[src/rtl/spi_lcd_ctrl.sv]
// spi_lcd_ctrl: sequences one SPI mode-0, MSB-first byte shift register on the
// ILI9341 LCD link. It takes command/data bytes from a valid/ready stream,
// drives the shift register's load/shift strobes, and generates SCK, CS_n and D/C.
// CS_n stays low across back-to-back bytes, so they form a single burst.
//
// Ports
//   clk, rst        system clock, asynchronous active-high reset
//   tx_valid/ready  byte stream handshake; tx_data/tx_dc travel with it
//   sr_load/sr_data parallel load into the external shift register (= handshake)
//   sr_shift_en     one-clk shift strobe, coincident with each SCK falling edge
//   spi_sck/cs_n/dc SPI link pins (SCK idles low, CS_n active low)
//   busy            controller is not IDLE
//   byte_done       one-clk pulse after the last bit of a byte
module spi_lcd_ctrl #(
    parameter int unsigned DW       = 8,
    parameter int unsigned CLK_DIV  = 4,
    parameter int unsigned CS_SETUP = 2,
    parameter int unsigned CS_IDLE  = 2
) (
    input  logic          clk,
    input  logic          rst,
    input  logic          tx_valid,
    output logic          tx_ready,
    input  logic [DW-1:0] tx_data,
    input  logic          tx_dc,
    output logic          sr_load,
    output logic [DW-1:0] sr_data,
    output logic          sr_shift_en,
    output logic          spi_sck,
    output logic          spi_cs_n,
    output logic          spi_dc,
    output logic          busy,
    output logic          byte_done
);

    localparam int unsigned DIV_W    = (CLK_DIV > 1) ? $clog2(CLK_DIV) : 1;
    localparam int unsigned BIT_W    = $clog2(DW + 1);
    localparam int unsigned WAIT_MAX = (CS_SETUP > CS_IDLE) ? CS_SETUP : CS_IDLE;
    localparam int unsigned WAIT_W   = (WAIT_MAX > 1) ? $clog2(WAIT_MAX) : 1;

    localparam logic [DIV_W-1:0]  DIV_LAST   = DIV_W'(CLK_DIV - 1);
    // Half-period count one before the last; unused when CLK_DIV == 1.
    localparam logic [DIV_W-1:0]  DIV_PRE    = DIV_W'((CLK_DIV > 1) ? (CLK_DIV - 2) : 0);
    localparam logic [BIT_W-1:0]  BIT_LAST   = BIT_W'(DW - 1);
    localparam logic [WAIT_W-1:0] SETUP_LAST = WAIT_W'(CS_SETUP - 1);
    localparam logic [WAIT_W-1:0] IDLE_LAST  = WAIT_W'(CS_IDLE - 1);

    typedef enum logic [2:0] {
        IDLE,
        SETUP,
        XFER,
        NEXT,
        HOLD
    } state_t;

    state_t             state;
    logic [DIV_W-1:0]   div_cnt;
    logic [BIT_W-1:0]   bit_cnt;
    logic [WAIT_W-1:0]  wait_cnt;

    // Stream handshake and shift-register load path
    assign tx_ready = !rst && (state == IDLE || state == NEXT);
    assign sr_load  = tx_valid && tx_ready;
    assign sr_data  = tx_data;
    assign busy     = (state != IDLE);

    // Sequencer: CS framing, SCK generation and shift strobes
    always_ff @(posedge clk or posedge rst) begin
        if (rst) begin
            state       <= IDLE;
            spi_cs_n    <= 1'b1;
            spi_sck     <= 1'b0;
            spi_dc      <= 1'b0;
            sr_shift_en <= 1'b0;
            byte_done   <= 1'b0;
            div_cnt     <= '0;
            bit_cnt     <= '0;
            wait_cnt    <= '0;
        end else begin
            sr_shift_en <= 1'b0;
            byte_done   <= 1'b0;
            if (sr_load) begin
                spi_dc <= tx_dc;
            end
            case (state)
                IDLE: begin
                    if (sr_load) begin
                        state    <= SETUP;
                        spi_cs_n <= 1'b0;
                        wait_cnt <= '0;
                    end
                end
                SETUP: begin
                    if (wait_cnt == SETUP_LAST) begin
                        state   <= XFER;
                        div_cnt <= '0;
                        bit_cnt <= '0;
                    end else begin
                        wait_cnt <= wait_cnt + WAIT_W'(1);
                    end
                end
                XFER: begin
                    if (div_cnt == DIV_LAST) begin
                        div_cnt <= '0;
                        if (!spi_sck) begin
                            spi_sck     <= 1'b1;
                            // With a one-cycle half period the high cycle is also the last one.
                            sr_shift_en <= (CLK_DIV == 1);
                        end else begin
                            spi_sck <= 1'b0;
                            bit_cnt <= bit_cnt + BIT_W'(1);
                            if (bit_cnt == BIT_LAST) begin
                                byte_done <= 1'b1;
                                state     <= NEXT;
                            end
                        end
                    end else begin
                        div_cnt     <= div_cnt + DIV_W'(1);
                        // Strobe lands on the last high cycle so the shift coincides with SCK fall.
                        sr_shift_en <= spi_sck && (div_cnt == DIV_PRE);
                    end
                end
                NEXT: begin
                    if (sr_load) begin
                        state   <= XFER;
                        div_cnt <= '0;
                        bit_cnt <= '0;
                    end else begin
                        state    <= HOLD;
                        spi_cs_n <= 1'b1;
                        wait_cnt <= '0;
                    end
                end
                HOLD: begin
                    if (wait_cnt == IDLE_LAST) begin
                        state <= IDLE;
                    end else begin
                        wait_cnt <= wait_cnt + WAIT_W'(1);
                    end
                end
                default: state <= IDLE;
            endcase
        end
    end

endmodule

[config.mk]
export PLATFORM = asap7
export DESIGN_NAME = spi_lcd_ctrl
export DESIGN_NICKNAME = d
export VERILOG_FILES = /design/src/rtl/spi_lcd_ctrl.sv
export SDC_FILE = /design/constraint.sdc
export NUM_CORES = 1
export LEC_CHECK = 0
export ABC_CLOCK_PERIOD_IN_PS = 180
export BUFFER_PORTS_ARGS = -buffer_cell BUFx2_ASAP7_75t_R
export CAP_MARGIN = 20
export CORE_MARGIN = 3
export CORE_UTILIZATION = 48
export CORNER = BC
export DETAILED_ROUTE_END_ITERATION = 7
export GPL_TIMING_DRIVEN = 0
export PLACE_DENSITY_LB_ADDON = 0.12
export SLEW_MARGIN = 10
export SYNTH_ARGS = -nofsm -noshare
export SYNTH_HDL_FRONTEND = slang
export SYNTH_SLANG_ARGS = --single-unit
[constraint.sdc]
# times in ps, capacitances in fF
create_clock -name clk -period 180 [get_ports clk]
set_clock_uncertainty 15 [all_clocks]
set_input_delay 36 -clock clk [delete_from_list [all_inputs] [get_ports clk]]
set_output_delay 36 -clock clk [all_outputs]
set_load 3 [all_outputs]
==> summary.md <==
| Metric | Value |
|---|---|
| VDD IR max | 18.7 mV |
| Status | finished with violations |
| Slowest CP cell | DFFASRHQNx1 |
| M2 wire length | 103 um |
| Mean post-synth cell area | about 0.14 um^2 |
| Tmin final | slightly above 200 ps |
| Worst-Skew Late Latency | around 32 ps |
| Seq/Total Area, Yosys | 40.6% |
| Fin nets | about 160 |
| Final ANT Viol Nets | 0 |
| Max Cap Viol | 0 |
| CP cell instances | XNOR2x2 -> AND3x4 -> NAND2x2 -> INVx2 -> BUFx6f |
| Die width | 11.4 um |
| Site Rows | 19 |
| GPL Wtd Cong | between 0.4 and 0.5 |
| Yosys warnings | 1 |
| Total power | a little over 800 uW |
| Clock Tree Root | BUFx2 |
| CP Class | flip-flop to primary output |
| Gr usage total | around 2.8% |
| DR WL M3 | 141 um |
| # clock sinks | 15 |
| CP Launch Type | flip-flop |
| Num CTS Buffers | 3 |
| Lkg Pwr | roughly 0.0096 uW |
| CORE AREA | 27.4 um^2 |
| Initial Util | 51.1% |
| Share of cells above drive strength 1 | about half |
| Design area | between 15 and 20 um^2 |
| Mapped cell area | around 14 um^2 |
| Slew Viols, Final | 0 |
| I/O Pins | 28 |
| Max H-tree Level | 1 |
| Post-route clock period utilization | 115% |
| RSZ-0062 raised after global routing | yes |
| Max-slew headroom | about nine tenths |
| Worst-path clk slew | roughly 20 ps |
| Drt initial violations | 21 |
| Worst-margin pin slew | about 37 ps |
| First-pass GRT wire length | around 470 um |
| Worst EP required | around 130 ps |
| Drt pass-1 iters | 2 |
| Final count of hold timing violations | 0 |
| Fmax | ~4.8 GHz |
| Final core utilization | 66.9% |
| Max Buffers Root-to-Sink | 2 |
| Crit path DAT | roughly 160 ps |
| Synthesis-to-layout area growth | 31.0% |
| Failing checks | negative setup slack |
| Die Ht | between 10 and 15 um |
| Die ar. | roughly 130 um^2 |
| Grt total ovfl | 0 |
| DRT Wirelength | roughly 300 um |
| DR WL M4 | around 46 um |
| Yosys cell types | 34 |
| Final setup viols | 11 |
| Worst Slack Setup Final | -26.3 ps |
| Seq cells post-synth | 15 |
| CTS tree | built |
| Worst setup EP type | primary output |
| Crit Path Max Fanout | 3 |
| Post-DP Area | ~17 um^2 |
| Hold Crit Class | input pin to asynchronous set/reset pin |
| Post-route DRC | 0 |
| Port buffer count | 19 |
| ANT cells | 0 |
| CP max stage delay | 48 ps |
| Wire per inst | 1.67 um |
| Vias | 987 |
| Largest net degree at the start of global routing | 11 |
| Final HPWL DP | between 200 and 250 um |
| Vias per inst | about 5.5 |
| Vias in the first global route | approximately 960 |
| PwrDens | roughly 44000 nW/um^2 |
| Synth Instances | 97 |
-- where the power goes --
part           internal (uW)  switching, uW  total [uW]
combinational            281            259         539
clock                   29.6           39.4        69.0
sequential               170           36.5         206
total                    480            334         814
-- worst max-delay path: cells and delay by family (launching register included) --
family / cells / cell delay (ps)
flops: 1 / 48
simple gates: 2 / 29
buf+inv: 2 / 18
xor+xnor: 1 / 28
-- flip-flops by register name, summed over array words and instances, names as in the netlist --
| signal | count |
|---|---|
| spi_dc | 1 |
| bit_cnt | 4 |
| sr_shift_en | 1 |
| byte_done | 1 |
| spi_sck | 1 |
| state | 3 |
| spi_cs_n | 1 |
| wait_cnt | 1 |
| div_cnt | 2 |
-- kinds of logic after synthesis --
group / after synthesis / synth area share (%)
compound gates: 19 / 15.6
xor+xnor: 4 / 4.58
buf+inv: 30 / 16.0
flops: 15 / 40.6
other cells: 1 / 0.312
simple gates: 28 / 22.9
-- synth_stat cells (all sizes together) --
cell type | n | area share (%)
INV | 17 | 5.4
DFFASRHQN | 15 | 41
BUF | 13 | 11
AO21 | 8 | 5.2
AND3 | 6 | 4.6
NAND2 | 5 | 4.0
AND2 | 3 | 1.9
AND4 | 3 | 2.3
XNOR2 | 3 | 3.4
AO221 | 2 | 2.1
NAND3 | 2 | 3.2
NOR2 | 2 | 1.2
NOR3 | 2 | 2.3
OA211 | 2 | 1.7
OA21 | 2 | 1.5
OAI21 | 2 | 1.7
OR3 | 2 | 1.4
OR4 | 2 | 1.5
AO211 | 1 | 1.7
AO32 | 1 | 0.83
OAI22 | 1 | 1.0
OR2 | 1 | 0.62
TIEHI | 1 | 0.31
XOR2 | 1 | 1.1
-- layout make-up --
type,count,area [um^2]
Buffer,11,1.08
Clock buffer,4,0.292
Fill cell,159,9.07
Inverter,17,0.773
Multi-Input combinational cell,51,6.21
Sequential cell,15,5.69
Tap cell,38,1.11
Tie cell,15,0.656
Timing Repair Buffer,30,2.55
-- through the flow --
step / setup TNS, ps / hold slack, ps / worst slack (ps) / std cells
2_1_floorplan: 0 / 18.0 / 0.926 / 111
3_3_place_gp: -59.1 / 33.0 / -11.9 / 168
3_5_place_dp: -63.3 / 33.7 / -13.2 / 168
4_1_cts: -201 / 0.674 / -37.6 / 177
5_1_grt: -170 / 7.73 / -32.0 / 181
6_report: -124 / 8.08 / -26.3 / 181
-- placed cells by master (no fill, tap or decap), types with 3 or more instances in the layout --
cell type    synthesis  final
AND3x1               5      5
AO21x1               6      6
BUFx2                8     31
BUFx3                1      8
BUFx6f               2      4
DFFASRHQNx1         15     15
INVx1               16     15
NAND2x2              2      3
TIEHIx1              1     15
XNOR2x2              3      3
-- worst paths after layout --
kind	from	to	slack, ps	cells past startpoint
setup / recovery	state[0]	sr_load	-26	5
hold / removal	rst	wait_cnt	8	3
setup reg to reg	state[0]	state[0]	-16	7
hold reg to reg	spi_cs_n	spi_cs_n	33	2
max in group asynchronous	rst	spi_cs_n	117	3
min in group clk	tx_dc	spi_dc	13	3
-- layer usage --
| layer | up-vias | share of wire (%) | track usage [%] |
|---|---|---|---|
| M7 | - | 0 | 0 |
| M6 | 0 | 0 | 0 |
| M4 | 14 | 15 | 2.44 |
| M1 | 386 | - | - |
| M2 | 533 | 34 | 5.10 |
| M5 | 0 | 4.0 | 1.11 |
| M3 | 54 | 47 | 5.04 |
-- repair_timing --
action | 4_1_cts | 5_1_grt
resized for setup | 3 | 7
hold buffers | 2 | 1
setup buffers | 3 | 5
hold endpoints to repair | 7 | 1
endpoints found under the setup margin | 6 | 11
pin swaps | 4 | 12
(Power assumes the default switching activity.)
